File: src/rtl/lpt_fetch_if.sv
// lpt_fetch_if: read-only video RAM port used by the LPT fetcher.
// ram_a is the read address; ram_q is the registered read data (1-cycle latency).
interface lpt_fetch_if #(
    parameter int AW = 16
);
    logic [AW-1:0] ram_a;
    logic [7:0]    ram_q;

    modport master (output ram_a, input ram_q);
    modport slave  (input ram_a, output ram_q);
endinterface

File: src/rtl/lpt_fetch.sv
// lpt_fetch: walks the line parameter table in video RAM, one 16-byte line
// parameter block per req, and presents the decoded fields.
// Build option LPT_SHADOW_EN: bytes go to a shadow set and all fields are
// published together with done; otherwise each field byte updates as it lands.
//
// state | meaning
// IDLE  | waiting for req; restart reloads ptr immediately
// FETCH | issuing addresses ptr+0 .. ptr+15
// DRAIN | collecting the last two bytes still in the RAM pipeline
module lpt_fetch #(
    parameter int AW = 16
) (
    input  logic          clock,
    input  logic          reset,
    input  logic [AW-1:0] lpt_base,
    input  logic          restart,
    input  logic          req,
    lpt_fetch_if.master   ram,
    output logic          busy,
    output logic          done,
    output logic [7:0]    lines,
    output logic [7:0]    mode,
    output logic [7:0]    lmargin,
    output logic [7:0]    rmargin,
    output logic [15:0]   ld1,
    output logic [15:0]   ld2,
    output logic [63:0]   palette
);

    typedef enum logic [1:0] {IDLE, FETCH, DRAIN} state_t;

    state_t        state, state_nx;
    logic [4:0]    cnt;
    logic [AW-1:0] ptr;
    logic [AW-1:0] addr;
    logic          restart_pend;
    logic [7:0]    fld [16];
    logic [AW-1:0] base_al;
    logic [4:0]    cap_off;
    logic [3:0]    cap_idx;
    logic          cap_en;
    logic          reload_flag;
    logic          unused_base;

`ifdef LPT_SHADOW_EN
    logic [7:0]    shd [16];
    assign reload_flag = shd[1][0];
`else
    assign reload_flag = fld[1][0];
`endif

    assign base_al     = {lpt_base[AW-1:4], 4'h0};
    assign unused_base = ^lpt_base[3:0];
    // cnt equals n right before edge En, so byte n-2 is on ram_q at that edge
    assign cap_off     = cnt - 5'd2;
    assign cap_idx     = cap_off[3:0];
    assign cap_en      = (state != IDLE) && (cnt >= 5'd2);

    assign ram.ram_a = addr;
    // done's cycle still counts as busy even though the FSM is already idle
    assign busy      = (state != IDLE) || done;

    assign lines   = fld[0];
    assign mode    = fld[1];
    assign lmargin = fld[2];
    assign rmargin = fld[3];
    assign ld1     = {fld[5], fld[4]};
    assign ld2     = {fld[7], fld[6]};
    assign palette = {fld[15], fld[14], fld[13], fld[12], fld[11], fld[10], fld[9], fld[8]};

    // State register
    always_ff @(posedge clock) begin
        if (reset) state <= IDLE;
        else       state <= state_nx;
    end

    // Next-state decode
    always_comb begin
        state_nx = state;
        case (state)
            IDLE:    if (req) state_nx = FETCH;
            FETCH:   if (cnt == 5'd15) state_nx = DRAIN;
            DRAIN:   if (cnt == 5'd17) state_nx = IDLE;
            default: state_nx = IDLE;
        endcase
    end

    // Address generation, pointer walk, restart bookkeeping and done pulse
    always_ff @(posedge clock) begin
        if (reset) begin
            cnt          <= '0;
            ptr          <= '0;
            addr         <= '0;
            restart_pend <= 1'b0;
            done         <= 1'b0;
        end else begin
            done <= 1'b0;
            case (state)
                IDLE: begin
                    if (restart) ptr <= base_al;
                    if (req) begin
                        // a simultaneous restart must already steer the first address
                        addr <= restart ? base_al : ptr;
                        cnt  <= 5'd1;
                    end
                end
                FETCH: begin
                    addr <= ptr + AW'(cnt[3:0]);
                    cnt  <= cnt + 5'd1;
                    if (restart) restart_pend <= 1'b1;
                end
                DRAIN: begin
                    cnt <= cnt + 5'd1;
                    if (restart) restart_pend <= 1'b1;
                    if (cnt == 5'd17) begin
                        if (restart_pend || restart || reload_flag) ptr <= base_al;
                        else                                        ptr <= ptr + AW'(16);
                        restart_pend <= 1'b0;
                        done         <= 1'b1;
                    end
                end
                default: cnt <= '0;
            endcase
        end
    end

    // Byte capture into the field registers (directly or via the shadow set)
    always_ff @(posedge clock) begin
        if (reset) begin
            for (int i = 0; i < 16; i++) fld[i] <= '0;
`ifdef LPT_SHADOW_EN
            for (int i = 0; i < 16; i++) shd[i] <= '0;
`endif
        end else if (cap_en) begin
`ifdef LPT_SHADOW_EN
            shd[cap_idx] <= ram.ram_q;
            if (cnt == 5'd17) begin
                for (int i = 0; i < 15; i++) fld[i] <= shd[i];
                fld[15] <= ram.ram_q;
            end
`else
            fld[cap_idx] <= ram.ram_q;
`endif
        end
    end

endmodule
File: src/flat_wrapper.sv
// flat-port wrapper written by rule: the top's interface ports become plain ports
module lpt_fetch_flat 
#(
    parameter int AW = 16
)
  (clock, reset, lpt_base, restart, req, busy, done, lines, mode, lmargin, rmargin, ld1, ld2, palette, ram_ram_a, ram_ram_q);
  lpt_fetch_if #(.AW(AW)) ram_i ();
  input  logic clock;
  input  logic reset;
  input  logic [AW-1:0] lpt_base;
  input  logic restart;
  input  logic req;
  output logic busy;
  output logic done;
  output logic [7:0] lines;
  output logic [7:0] mode;
  output logic [7:0] lmargin;
  output logic [7:0] rmargin;
  output logic [15:0] ld1;
  output logic [15:0] ld2;
  output logic [63:0] palette;
  output wire logic [$bits(ram_i.ram_a)-1:0] ram_ram_a;
  input wire logic [$bits(ram_i.ram_q)-1:0] ram_ram_q;
  assign ram_ram_a = ram_i.ram_a;
  assign ram_i.ram_q = ram_ram_q;
  lpt_fetch #(.AW(AW)) u_core (.clock(clock), .reset(reset), .lpt_base(lpt_base), .restart(restart), .req(req), .ram(ram_i), .busy(busy), .done(done), .lines(lines), .mode(mode), .lmargin(lmargin), .rmargin(rmargin), .ld1(ld1), .ld2(ld2), .palette(palette));
endmodule
File: config.mk
export PLATFORM = asap7
export DESIGN_NAME = lpt_fetch_flat
export DESIGN_NICKNAME = d
export VERILOG_FILES = /design/src/rtl/lpt_fetch_if.sv /design/src/rtl/lpt_fetch.sv /design/src/flat_wrapper.sv
export SDC_FILE = /design/constraint.sdc
export NUM_CORES = 1
export LEC_CHECK = 0
export ABC_AREA = 1
export BUFFER_PORTS_ARGS = -buffer_cell BUFx2_ASAP7_75t_R
export CORE_MARGIN = 1
export CORE_UTILIZATION = 50
export CORNER = BC
export CTS_CLUSTER_SIZE = 25
export DETAILED_ROUTE_END_ITERATION = 10
export PLACE_DENSITY = 0.74
export SLEW_MARGIN = 10
export SYNTH_ARGS = -nofsm -noshare
export SYNTH_HDL_FRONTEND = slang
export SYNTH_SLANG_ARGS = --single-unit
File: constraint.sdc
# times in ps, capacitances in fF
create_clock -name clock -period 274 [get_ports clock]
set_input_delay 13.7 -clock clock [delete_from_list [all_inputs] [get_ports clock]]
set_output_delay 13.7 -clock clock [all_outputs]
set_load 1 [all_outputs]
# --- Yosys cells after proc, flatten, opt, wreduce, memory -nomap -nowiden ---
# Memories as Yosys holds them, arrays and structs flattened.
# Cells that the tools add are included.
totals:
  reg_bits: 41
  ram_bits: 128
  out_inout_bits: 146
  mem_count: 1
mem_list:
  columns: ["name", "depth", "width", "read_ports", "rd_ports_with_merged_regs", "wr", "line", "text"]
  rows:
  - ["u_core.fld", 16, 8, 16, 0, 16, "lpt_fetch.sv:37", "logic [7:0] fld [16];"]
classes:
  add_sub_neg: 4
  order_cmp: 1
  eq_ne: 7
  n_mux: 24
  bitwise_logic: 1
  n_reduce_logical: 15
ops:
  columns: ["op", "count"]
  rows:
  - ["16-bit two-way mux", 4]
  - ["16-bit case mux with 2 select lines", 2]
  - ["16-bit by 4-bit adder with 16-bit output", 1]
  - ["16-bit by 5-bit adder with 16-bit output (second input constant)", 1]
  - ["5-bit case mux with 2 select lines", 1]
  - ["1-bit two-way mux", 9]
  - ["8-bit two-way mux", 1]
  - ["2-bit nonzero test", 4]
  - ["8-bit OR reduction", 1]
  - ["2-bit two-way mux", 3]
  - ["2-bit case mux with 3 select lines", 1]
  - ["5-bit by 1-bit adder with 5-bit output (second input constant)", 1]
  - ["5-bit by 4-bit == test with 1-bit output (second input constant)", 1]
  - ["5-bit == test (second input constant)", 1]
  - ["5-bit by 2-bit greater-or-equal comparator with 1-bit output (second input constant)", 1]
  - ["5-bit two-way mux", 1]
  - ["4-bit two-way mux", 1]
  - ["2-bit by 1-bit != test with 1-bit output (second input constant)", 2]
  - ["2-bit AND reduction", 2]
  - ["2-bit OR reduction", 2]
  - ["4-bit by 2-bit subtractor with 4-bit output (second input constant)", 1]
  - ["1-bit logical OR", 3]
  - ["3-bit AND reduction", 1]
  - ["2-bit by 1-bit == test with 1-bit output (second input constant)", 1]
  - ["6 further kinds", 6]

# --- Logic depth before layout (Yosys ltp) ---
# Gate-level depths: netlist of run 1.
logic_depth:
  word_depth: 7
  ltp_mapped: 10
  mapped_depth_nobuf: 9

# --- Worst setup path before layout of run 1 ---
# OpenSTA, ideal clock, no wires.
synth_path:
  path_type: "register to register"
  from: "register u_core.cnt[0]"
  to: "register u_core.addr[9] (netlist: u_core.ram.ram_a[9])"
  setup_time_ps: 15.4
  t_arrival_ps: 217.8
  required_time_ps: 258.6
  setup_slack_ps: 40.8
  path_stages_with_launch: 11
  path_buffers: 1
  synth_period_minus_slack_ps: 233.2
  cell_sequence: "DFFHQNx1 -> BUFx3 -> NOR2x1 -> FAx1 -> INVx1 -> AND2x2 -> OAI21x1 -> INVx1 -> AO21x1 -> AO21x1 -> AOI21x1"
synth_via:
  elab_chain_cells: 2
synth_rtl:
  columns: ["item", "line", "text"]
  rows:
  - ["from (decl)", "lpt_fetch.sv:33", "logic [4:0] cnt;"]
  - ["from (signal assigned)", "lpt_fetch.sv:109", "cnt <= cnt + 5'd1;"]
  - ["from (signal assigned)", "lpt_fetch.sv:113", "cnt <= cnt + 5'd1;"]
  - ["16-bit by 4-bit adder with 16-bit output", "lpt_fetch.sv:108", "addr <= ptr + AW'(cnt[3:0]);"]
  - ["16-bit case mux with 2 select lines", "lpt_fetch.sv:98", "case (state)"]
  - ["to (signal assigned)", "lpt_fetch.sv:103", "addr <= restart ? base_al : ptr;"]
  - ["to (signal assigned)", "lpt_fetch.sv:108", null]
  - ["to (decl)", "lpt_fetch.sv:35", "logic [AW-1:0] addr;"]
# Every way passes these cells.
# A chain may end at the register's enable or synchronous reset.

==> results of run 1 <==
==> metrics by stage <==
stage | setup WS, ps | instance area, um2 | utilization (%) | total power, mW
after floorplan | 40.8 | 116 | - | 1.18
after global placement | 13.1 | 129 | 56.4 | 1.22
after detailed placement | 9.95 | 129 | 56.4 | 1.22
after CTS | 9.78 | 141 | 61.3 | 2.12
after global routing | 5.00 | 141 | 61.4 | 2.16
final | 9.72 | 141 | 61.4 | 2.12
==> timing repair <==
action	4_1_cts	5_1_grt
hold buffers	56	1
gates resized for setup	0	1
endpoints found under the hold margin	60	1
endpoints found under the setup margin	0	8
==> final timing paths <==
| kind | start | endpoint | slack [ps] | cells past startpoint |
|---|---|---|---|---|
| worst max-delay path | u_core.state[1] | u_core.fld[14][0] | 10 | 9 |
| worst min-delay path | lpt_base[9] | u_core.ptr[9] | 0.7 | 6 |
| worst max register to register | u_core.state[1] | u_core.fld[14][0] | 10 | 9 |
| worst min register to register | u_core.fld[15][2] | u_core.fld[15][2] | 34 | 1 |
==> cells in the final DEF (no fill, tap or decap), types with 3 or more instances in the layout <==
cell,instances
AND3x1,20
OA211x2,3
OA21x2,28
BUFx3,18
NOR3x1,3
CKINVDCx5p33,3
AND2x2,15
OAI21x1,49
OR4x1,16
AO21x1,105
INVx1,194
OAI22x1,75
NAND2x1,42
NAND2x2,15
BUFx10,16
INVx2,7
AOI21x1,29
BUFx2,226
XOR2x2,8
OR5x1,8
NOR2x1,71
DFFHQNx1,169
CKINVDCx6p67,3
==> layout make-up <==
type                       count  share of cell area [%]
timing repair buffer         244                    12.8
clock buffer                  20                    3.10
sequential                   169                    35.0
inverter                     202                    6.39
tap                          112                    2.32
clock inverter                12                    2.02
multi-input combinational    500                    38.3
==> registers in the layout, indices dropped and copies added, names as in the netlist <==
register	cells
u_core.fld	128
u_core.done	1
u_core.cnt	5
u_core.state	2
u_core.ram.ram_a	16
u_core.ptr	16
u_core.restart_pend	1
==> routing by layer <==
layer / GRT usage, % / vias to the layer above
M1: - / 3407
M2: 24.4 / 4520
M3: 21.0 / 538
M4: 3.10 / 116
M5: 2.76 / 2
M6: 0 / 2
M7: 0 / -
==> power by group through the flow <==
stage	Combinational [mW]	Clock (mW)	Sequential [mW]
CTS	0.237	0.922	0.965
detailed placement	0.221	0	0.995
finish	0.238	0.917	0.964
global placement	0.220	0	0.995
floorplan	0.183	0	0.993
global route	0.248	0.949	0.965
==> cell families (layout without fill, tap and decap cells) <==
group                    Yosys count  in the layout  synth area share [%]
adder cells (fa/ha/maj)            1              1                 0.176
AO/OA/AOI/OAI                    294            294                  28.7
AND/OR/NAND/NOR                  195            195                  16.3
buffers and inverters            250            478                  11.0
flip-flops                       169            169                  42.5
XOR/XNOR                          10             10                  1.38
==> critical path: cells and delay by family (launching register included) <==
| kind | cells | cell delay, ps |
|---|---|---|
| buf+inv | 2 | 41 |
| compound gates | 2 | 58 |
| simple gates | 5 | 97 |
| flops | 1 | 53 |
==> flow_metrics.env, run 1 <==
export IMPL_status="finished clean"
export IMPL_wl_per_cell_um=2.04
export IMPL_wl_m4_um=248
export IMPL_clkLatencyLatePin_ps=64
export IMPL_rsz0062_at_grt="false"
export IMPL_start_util_pct=50.5
export IMPL_tightestPinTransition_ps=110
export IMPL_crit_chain="AND2x4 -> NOR2x1 -> NAND2x2 -> BUFx3 -> NOR2x1 -> AO21x1 -> NOR2x1 -> AO21x1 -> BUFx2"
export IMPL_drtPass1Iterations=4
export IMPL_area_sequential_um2=49.3
export IMPL_synth_cell_types=32
export IMPL_critPathCaptureType="register"
export IMPL_cpMostUsedCell="NOR2x1"
export IMPL_h_tree_depth=4
export IMPL_grt_pass1_vias=7960
export IMPL_seq_area_frac_synth_pct=42.5
export IMPL_p_int_mw=1.54
export IMPL_fmax_mhz=3780
export IMPL_setup_violations=0
export IMPL_grt_use_total_pct=10.5
export IMPL_finalWeightedCongestion=0.560
export IMPL_fin_setup_tns_ps=0
export IMPL_grt_max_degree=34
export IMPL_dp_hpwl_mm=1.82
export IMPL_cts_buffer_depth=2
export IMPL_synth_common_cells="INVx1, DFFHQNx1, AO21x1"
export IMPL_grt_pass1_wl_mm=4.03
export IMPL_drc=0
export IMPL_synth_most_common_cell="INVx1"
export IMPL_fillers=1210
export IMPL_m3WireLength_mm=1.24
export IMPL_comb_power_share_pct=11.2
export IMPL_p_leak_nw=84.7
export IMPL_synthFlopType="DFFHQNx1"
export IMPL_async_flop_share_pct=0
export IMPL_drtIter0Drc=136
export IMPL_slowest_stage="DFFHQNx1"
export IMPL_vias=8585
export IMPL_nets=1163
export IMPL_switching_share_pct=27.5
export IMPL_root_buffer="BUFx4"
export IMPL_cts_buffers=17
export IMPL_synth_fp_nets=948
export IMPL_synth_top_area_share_pct=42.5
export IMPL_switchingPower_mw=0.583
export IMPL_wl_mm=2.57
export IMPL_pin_count=174
export IMPL_clock_sinks=169
export IMPL_synth_largest_area_cell="DFFHQNx1"
export IMPL_cts_setup_buffers=0
export IMPL_layout_cells_non_filler=1259
export IMPL_drive_gt1_share_pct=31.3
export IMPL_path_max_fanout=25
export IMPL_critPathLaunchType="register"
export IMPL_slew_headroom_pct=65.6
export IMPL_multi_input_area_um2=54.0
export IMPL_n_antenna_cell=0
export IMPL_cp_required_ps=330
export IMPL_hold_viol=0
export IMPL_portBuffers=169
export IMPL_die_h_um=17.2
export IMPL_slowest_delay_ps=53
export IMPL_synth_top_cells_by_area="DFFHQNx1, OAI22x1, AO21x1, INVx1, NOR2x1"
export IMPL_detail_route_antenna_nets=0
export IMPL_power_frac_clock_pct=43.3
export IMPL_syn_avg_cell_area_um2=0.126
export IMPL_cts_clk_slew_worst_paths_ps=15
export IMPL_rows=56
export IMPL_worstHoldPathType="input port to register"
export IMPL_drt_m2_wl_um=989
export IMPL_cts_tree="done"
export IMPL_maxSlewViolCount=0
export IMPL_finalCritPeriodShare_pct=96.5
export IMPL_drv_cap=0
export IMPL_die_w_um=17.2
export IMPL_ys_seq_elements=169
export IMPL_synthesis_area_um2=116
export IMPL_synth_cells=919
export IMPL_worstPathArrival_ps=320
export IMPL_place_inst=1170
export IMPL_period_needed_ps=264
export IMPL_path_class="register to register"
export IMPL_dieArea_um2=297
export IMPL_pwr_share_seq_pct=45.5
export IMPL_grt_overflow=0
export IMPL_viasPerCell=6.82
export IMPL_core_um2=229
export IMPL_vdd_ir_drop_max_v=0.00645
export IMPL_area_growth_pct=21.5
export IMPL_yosysWarnings=1
export IMPL_hold_slack_ps=0.690
export IMPL_clock_skew_ps=5.71
export IMPL_pwr_density_cell_nw_per_um2=15100
Power figures use the tool's default switching activity.
==> run 2, diff against run 1 <==
--- a/config.mk
+++ b/config.mk
@@ -13,6 +13,7 @@
 export CTS_CLUSTER_SIZE = 25
 export DETAILED_ROUTE_END_ITERATION = 10
 export PLACE_DENSITY = 0.74
+export RECOVER_POWER = 100
 export SLEW_MARGIN = 10
 export SYNTH_ARGS = -nofsm -noshare
 export SYNTH_HDL_FRONTEND = slang
==> flow_metrics.env, run 2 (synthesized netlist as in run 1, its figures left out) <==
export IMPL_cts_buffer_depth=2
export IMPL_largest_reg_flops=128
export IMPL_fin_setup_tns_ps=0
export IMPL_path_max_fanout=25
export IMPL_detail_route_antenna_nets=0
export IMPL_clkLatencyLatePin_ps=64
export IMPL_vdd_ir_drop_max_v=0.00647
export IMPL_dp_hpwl_mm=1.82
export IMPL_h_tree_depth=4
export IMPL_worstPathArrival_ps=324
export IMPL_drv_cap=0
export IMPL_period_needed_ps=263
export IMPL_cts_tree="done"
export IMPL_fmax_mhz=3800
export IMPL_cts_clk_slew_worst_paths_ps=14
export IMPL_finalCritPeriodShare_pct=96.0
export IMPL_rows=56
export IMPL_rr_startpoint="u_core.cnt[2]"
export IMPL_switchingPower_mw=0.582
export IMPL_critPathCaptureType="register"
export IMPL_status="finished clean"
export IMPL_power_frac_clock_pct=43.3
export IMPL_hold_viol=0
export IMPL_viasPerCell=6.82
export IMPL_grt_max_degree=34
export IMPL_grt_use_m2_pct=24.4
export IMPL_tightestPinTransition_ps=110
export IMPL_critPathLaunchType="register"
export IMPL_grt_pass1_vias=7960
export IMPL_path_class="register to register"
export IMPL_m3WireLength_mm=1.25
export IMPL_grt_use_total_pct=10.5
export IMPL_dieArea_um2=297
export IMPL_cp_required_ps=334
export IMPL_drtPass1Iterations=4
export IMPL_slew_headroom_pct=65.5
export IMPL_grt_pass1_wl_mm=4.03
export IMPL_worst_setup_path_startpoint="u_core.cnt[2]"
export IMPL_grt_overflow=0
export IMPL_drive_gt1_share_pct=30.3
export IMPL_die_h_um=17.2
export IMPL_layout_cells_non_filler=1259
export IMPL_root_buffer="BUFx4"
export IMPL_busiest_layer="M2"
export IMPL_layout_common_cells="BUFx2, INVx1, DFFHQNx1, AO21x1, OAI22x1"
export IMPL_vias=8582
export IMPL_core_um2=229
export IMPL_wl_per_cell_um=2.04
export IMPL_n_antenna_cell=0
export IMPL_worstHoldPathType="input port to register"
export IMPL_grt_use_m3_pct=21.0
export IMPL_die_w_um=17.2
export IMPL_holdCritStartpoint="lpt_base[9]"
export IMPL_clock_sinks=169
export IMPL_p_int_mw=1.54
export IMPL_hold_slack_ps=1.40
export IMPL_clock_skew_ps=5.41
export IMPL_top_register="u_core.fld"
export IMPL_nets=1163
export IMPL_drc=0
export IMPL_place_inst=1170
export IMPL_portBuffers=169
export IMPL_setup_violations=0
export IMPL_comb_power_share_pct=11.1
export IMPL_maxSlewViolCount=0
export IMPL_rsz0062_at_grt="false"
export IMPL_p_total_mw=2.12
export IMPL_area_growth_pct=20.9
export IMPL_wl_mm=2.57
export IMPL_switching_share_pct=27.5
export IMPL_pwr_share_seq_pct=45.5
export IMPL_mostFrequentLayoutCell="BUFx2"
export IMPL_pin_count=174
export IMPL_finalWeightedCongestion=0.560
export IMPL_grt_use_m4_pct=3.10
export IMPL_drtIter0Drc=127
export IMPL_p_leak_nw=83.9
export IMPL_wl_m4_um=248
export IMPL_pwr_density_cell_nw_per_um2=15100
export IMPL_post_route_util_pct=61.1
export IMPL_start_util_pct=50.5
export IMPL_cts_buffers=17
export IMPL_drt_m2_wl_um=987
==> run 2: changes by cell type in the layout (fill, tap and decap cells not counted) <==
| cell | previous run | this run |
|---|---|---|
| BUFx2 | 226 | 230 |
| BUFx3 | 18 | 14 |
| INVx1 | 194 | 196 |
| INVx2 | 7 | 5 |
| NAND2x1 | 42 | 50 |
| NAND2x2 | 15 | 7 |
| NOR2x1 | 71 | 72 |
| NOR2x2 | 2 | 1 |
==> run 2: worst max-delay path, cell delays in order (launching register included) <==
cell and delay [ps]:
DFFHQNx1 56, AND2x4 29, NAND2x1 17, NAND2x2 12, BUFx3 28, NOR2x1 27
AO21x1 42, NOR2x1 13, AO21x1 18, BUFx2 13
==> run 2: power by group through the flow <==
stage | clock (mW) | combinational [mW] | sequential (mW)
3_3_place_gp | 0 | 0.220 | 0.995
2_1_floorplan | 0 | 0.183 | 0.993
5_1_grt | 0.949 | 0.246 | 0.965
6_report | 0.918 | 0.236 | 0.964
3_5_place_dp | 0 | 0.221 | 0.995
4_1_cts | 0.922 | 0.237 | 0.965
==> run 2: worst paths after layout <==
| check | end | slack, ps | cells after the start |
|---|---|---|---|
| hold / removal | u_core.ptr[9] | 1 | 6 |
| hold reg to reg | u_core.fld[15][2] | 34 | 1 |
| setup reg to reg | u_core.fld[14][0] | 11 | 9 |
| setup / recovery | u_core.fld[14][0] | 11 | 9 |
==> run 2: what timing repair did <==
item / in CTS / in global routing
hold endpoints to repair: 60 / 1
resized for setup: 0 / 1
setup endpoints to repair: 0 / 8
setup buffers: 0 / 0
hold buffers: 56 / 1
==> run 2: metal layers <==
metal,up-vias,share of wire [%]
M1,3407,-
M2,4531,38
M3,525,49
M4,115,9.7
M5,2,3.3
M6,2,0
M7,-,0
==> run 2: area by class of cell <==
| cell class | count | area [um2] |
|---|---|---|
| tap | 112 | 3.27 |
| clock buffer | 20 | 4.36 |
| sequential | 169 | 49.3 |
| multi-input combinational | 500 | 53.5 |
| clock inverter | 12 | 2.84 |
| timing repair buffer | 244 | 18.0 |
| fill | 1217 | 89.3 |
| inverter | 202 | 8.97 |
==> run 2: through the flow <==
stage | cell area [um2] | setup slack [ps]
after CTS | 141 | 9.78
final | 140 | 10.8
after global routing | 140 | 3.27
after global placement | 129 | 13.1
after detailed placement | 129 | 9.95
after floorplan | 116 | 40.8
==> run 3, diff against run 2 <==
--- a/config.mk
+++ b/config.mk
@@ -8,12 +8,12 @@
 export ABC_AREA = 1
 export BUFFER_PORTS_ARGS = -buffer_cell BUFx2_ASAP7_75t_R
 export CORE_MARGIN = 1
-export CORE_UTILIZATION = 50
+export CORE_UTILIZATION = 30
 export CORNER = BC
 export CTS_CLUSTER_SIZE = 25
 export DETAILED_ROUTE_END_ITERATION = 10
-export PLACE_DENSITY = 0.74
 export RECOVER_POWER = 100
+export REMOVE_ABC_BUFFERS = 1
 export SLEW_MARGIN = 10
 export SYNTH_ARGS = -nofsm -noshare
 export SYNTH_HDL_FRONTEND = slang
==> flow_metrics.env, run 3 (synthesized netlist as in run 1, its figures left out) <==
export IMPL_clkLatencyLatePin_ps=64
export IMPL_critPathLaunchType="register"
export IMPL_cts_tree="done"
export IMPL_place_inst=1207
export IMPL_h_tree_depth=4
export IMPL_rr_startpoint="u_core.state[1]"
export IMPL_largest_reg_flops=128
export IMPL_area_growth_pct=22.4
export IMPL_root_buffer="BUFx4"
export IMPL_pwr_density_cell_nw_per_um2=14900
export IMPL_n_antenna_cell=0
export IMPL_die_w_um=21.7
export IMPL_grt_max_degree=33
export IMPL_setup_slack_ps=13.3
export IMPL_post_route_util_pct=37.2
export IMPL_cts_buffer_depth=2
export IMPL_layout_cells_non_filler=1307
export IMPL_period_needed_ps=261
export IMPL_tightestPinTransition_ps=115
export IMPL_p_total_mw=2.11
export IMPL_nets=1179
export IMPL_drv_cap=0
export IMPL_slowest_delay_ps=55
export IMPL_fin_setup_tns_ps=0
export IMPL_finalCritPeriodShare_pct=95.2
export IMPL_dp_hpwl_mm=2.09
export IMPL_slowest_stage="DFFHQNx1"
export IMPL_slew_headroom_pct=64.2
export IMPL_setup_violations=0
export IMPL_multi_input_area_um2=53.8
export IMPL_grt_pass1_vias=7958
export IMPL_critPathCaptureType="register"
export IMPL_preCtsSetupSlack_ps=9.32
export IMPL_pin_count=174
export IMPL_dieArea_um2=469
export IMPL_layout_common_cells="BUFx2, INVx1, DFFHQNx1, AO21x1, OAI22x1"
export IMPL_worstPathArrival_ps=311
export IMPL_rows=72
export IMPL_clock_sinks=169
export IMPL_drtIter0Drc=131
export IMPL_die_h_um=21.7
export IMPL_path_class="register to register"
export IMPL_vias=8693
export IMPL_worst_setup_path_startpoint="u_core.state[1]"
export IMPL_detail_route_antenna_nets=0
export IMPL_status="finished clean"
export IMPL_fillers=1848
export IMPL_cts_setup_buffers=0
export IMPL_p_leak_nw=85.1
export IMPL_drive_gt1_share_pct=31.6
export IMPL_rsz0062_at_grt="false"
export IMPL_worstHoldPathType="input port to register"
export IMPL_portBuffers=169
export IMPL_cts_clk_slew_worst_paths_ps=16
export IMPL_viasPerCell=6.65
export IMPL_grt_use_total_pct=7.46
export IMPL_fmax_mhz=3840
export IMPL_holdCritStartpoint="ram_ram_q[7]"
export IMPL_crit_chain="AND2x4 -> NOR2x1 -> NAND2x2 -> INVx1 -> NAND2x1 -> NAND2x1 -> OAI22x1"
export IMPL_drtPass1Iterations=3
export IMPL_cpMostUsedCell="NAND2x1"
export IMPL_path_max_fanout=9
export IMPL_wl_per_cell_um=2.20
export IMPL_top_register="u_core.fld"
export IMPL_wl_mm=2.87
export IMPL_drc=0
export IMPL_clock_skew_ps=5.49
export IMPL_grt_pass1_wl_mm=4.33
export IMPL_finalWeightedCongestion=0.547
export IMPL_grt_overflow=0
export IMPL_core_um2=381
export IMPL_mostFrequentLayoutCell="BUFx2"
export IMPL_cp_required_ps=324
export IMPL_vdd_ir_drop_max_v=0.00491
export IMPL_start_util_pct=30.4
export IMPL_maxSlewViolCount=0
export IMPL_area_sequential_um2=49.3
export IMPL_cts_buffers=17
export IMPL_hold_viol=0
==> run 3: critical path: cells and delay by family, from the launching register on <==
kind | cells | cell delay (ps)
buffers and inverters | 1 | 23
AO/OA/AOI/OAI | 1 | 16
AND/OR/NAND/NOR | 5 | 148
flip-flops | 1 | 55
==> run 3: layout make-up <==
type	instances	area share [%]
tap	144	2.96
timing repair buffer	260	13.6
clock buffer	22	3.18
clock inverter	10	1.39
inverter	202	6.27
sequential	169	34.7
multi-input combinational	500	37.9
==> run 3: timing repair <==
item                                   CTS  global route
endpoints found under the hold margin   85            11
gates resized for setup                  0             1
setup endpoints to repair                0             8
hold buffers                            62             6
==> run 3: per-layer routing <==
metal	vias up	global-route usage [%]	routed length (um)	part of all wire, %
M7	-	0	0	0
M6	0	0	0	0
M5	0	1.88	79	2.7
M4	87	2.37	285	9.9
M3	484	14.2	1310	46
M2	4683	18.0	1200	42
M1	3439	-	-	-
==> run 3: power breakdown <==
part           internal [mW]  switching [mW]
combinational         0.0962           0.142
clock                  0.493           0.411
sequential             0.950          0.0171
==> run 3: worst paths after layout <==
check | endpoint | slack (ps) | cells after the start
setup / recovery | u_core.fld[15][3] | 13 | 7
hold / removal | u_core.fld[5][7] | 3 | 5
setup reg to reg | u_core.fld[15][3] | 13 | 7
hold reg to reg | u_core.fld[7][7] | 34 | 1
==> run 3: per-stage QoR <==
stage | area, um2 | hold WS, ps
final | 142 | 2.65
after global routing | 142 | 0.434
after CTS | 142 | 0.214
after detailed placement | 131 | 34.5
after global placement | 131 | 34.2
after floorplan | 112 | 8.43
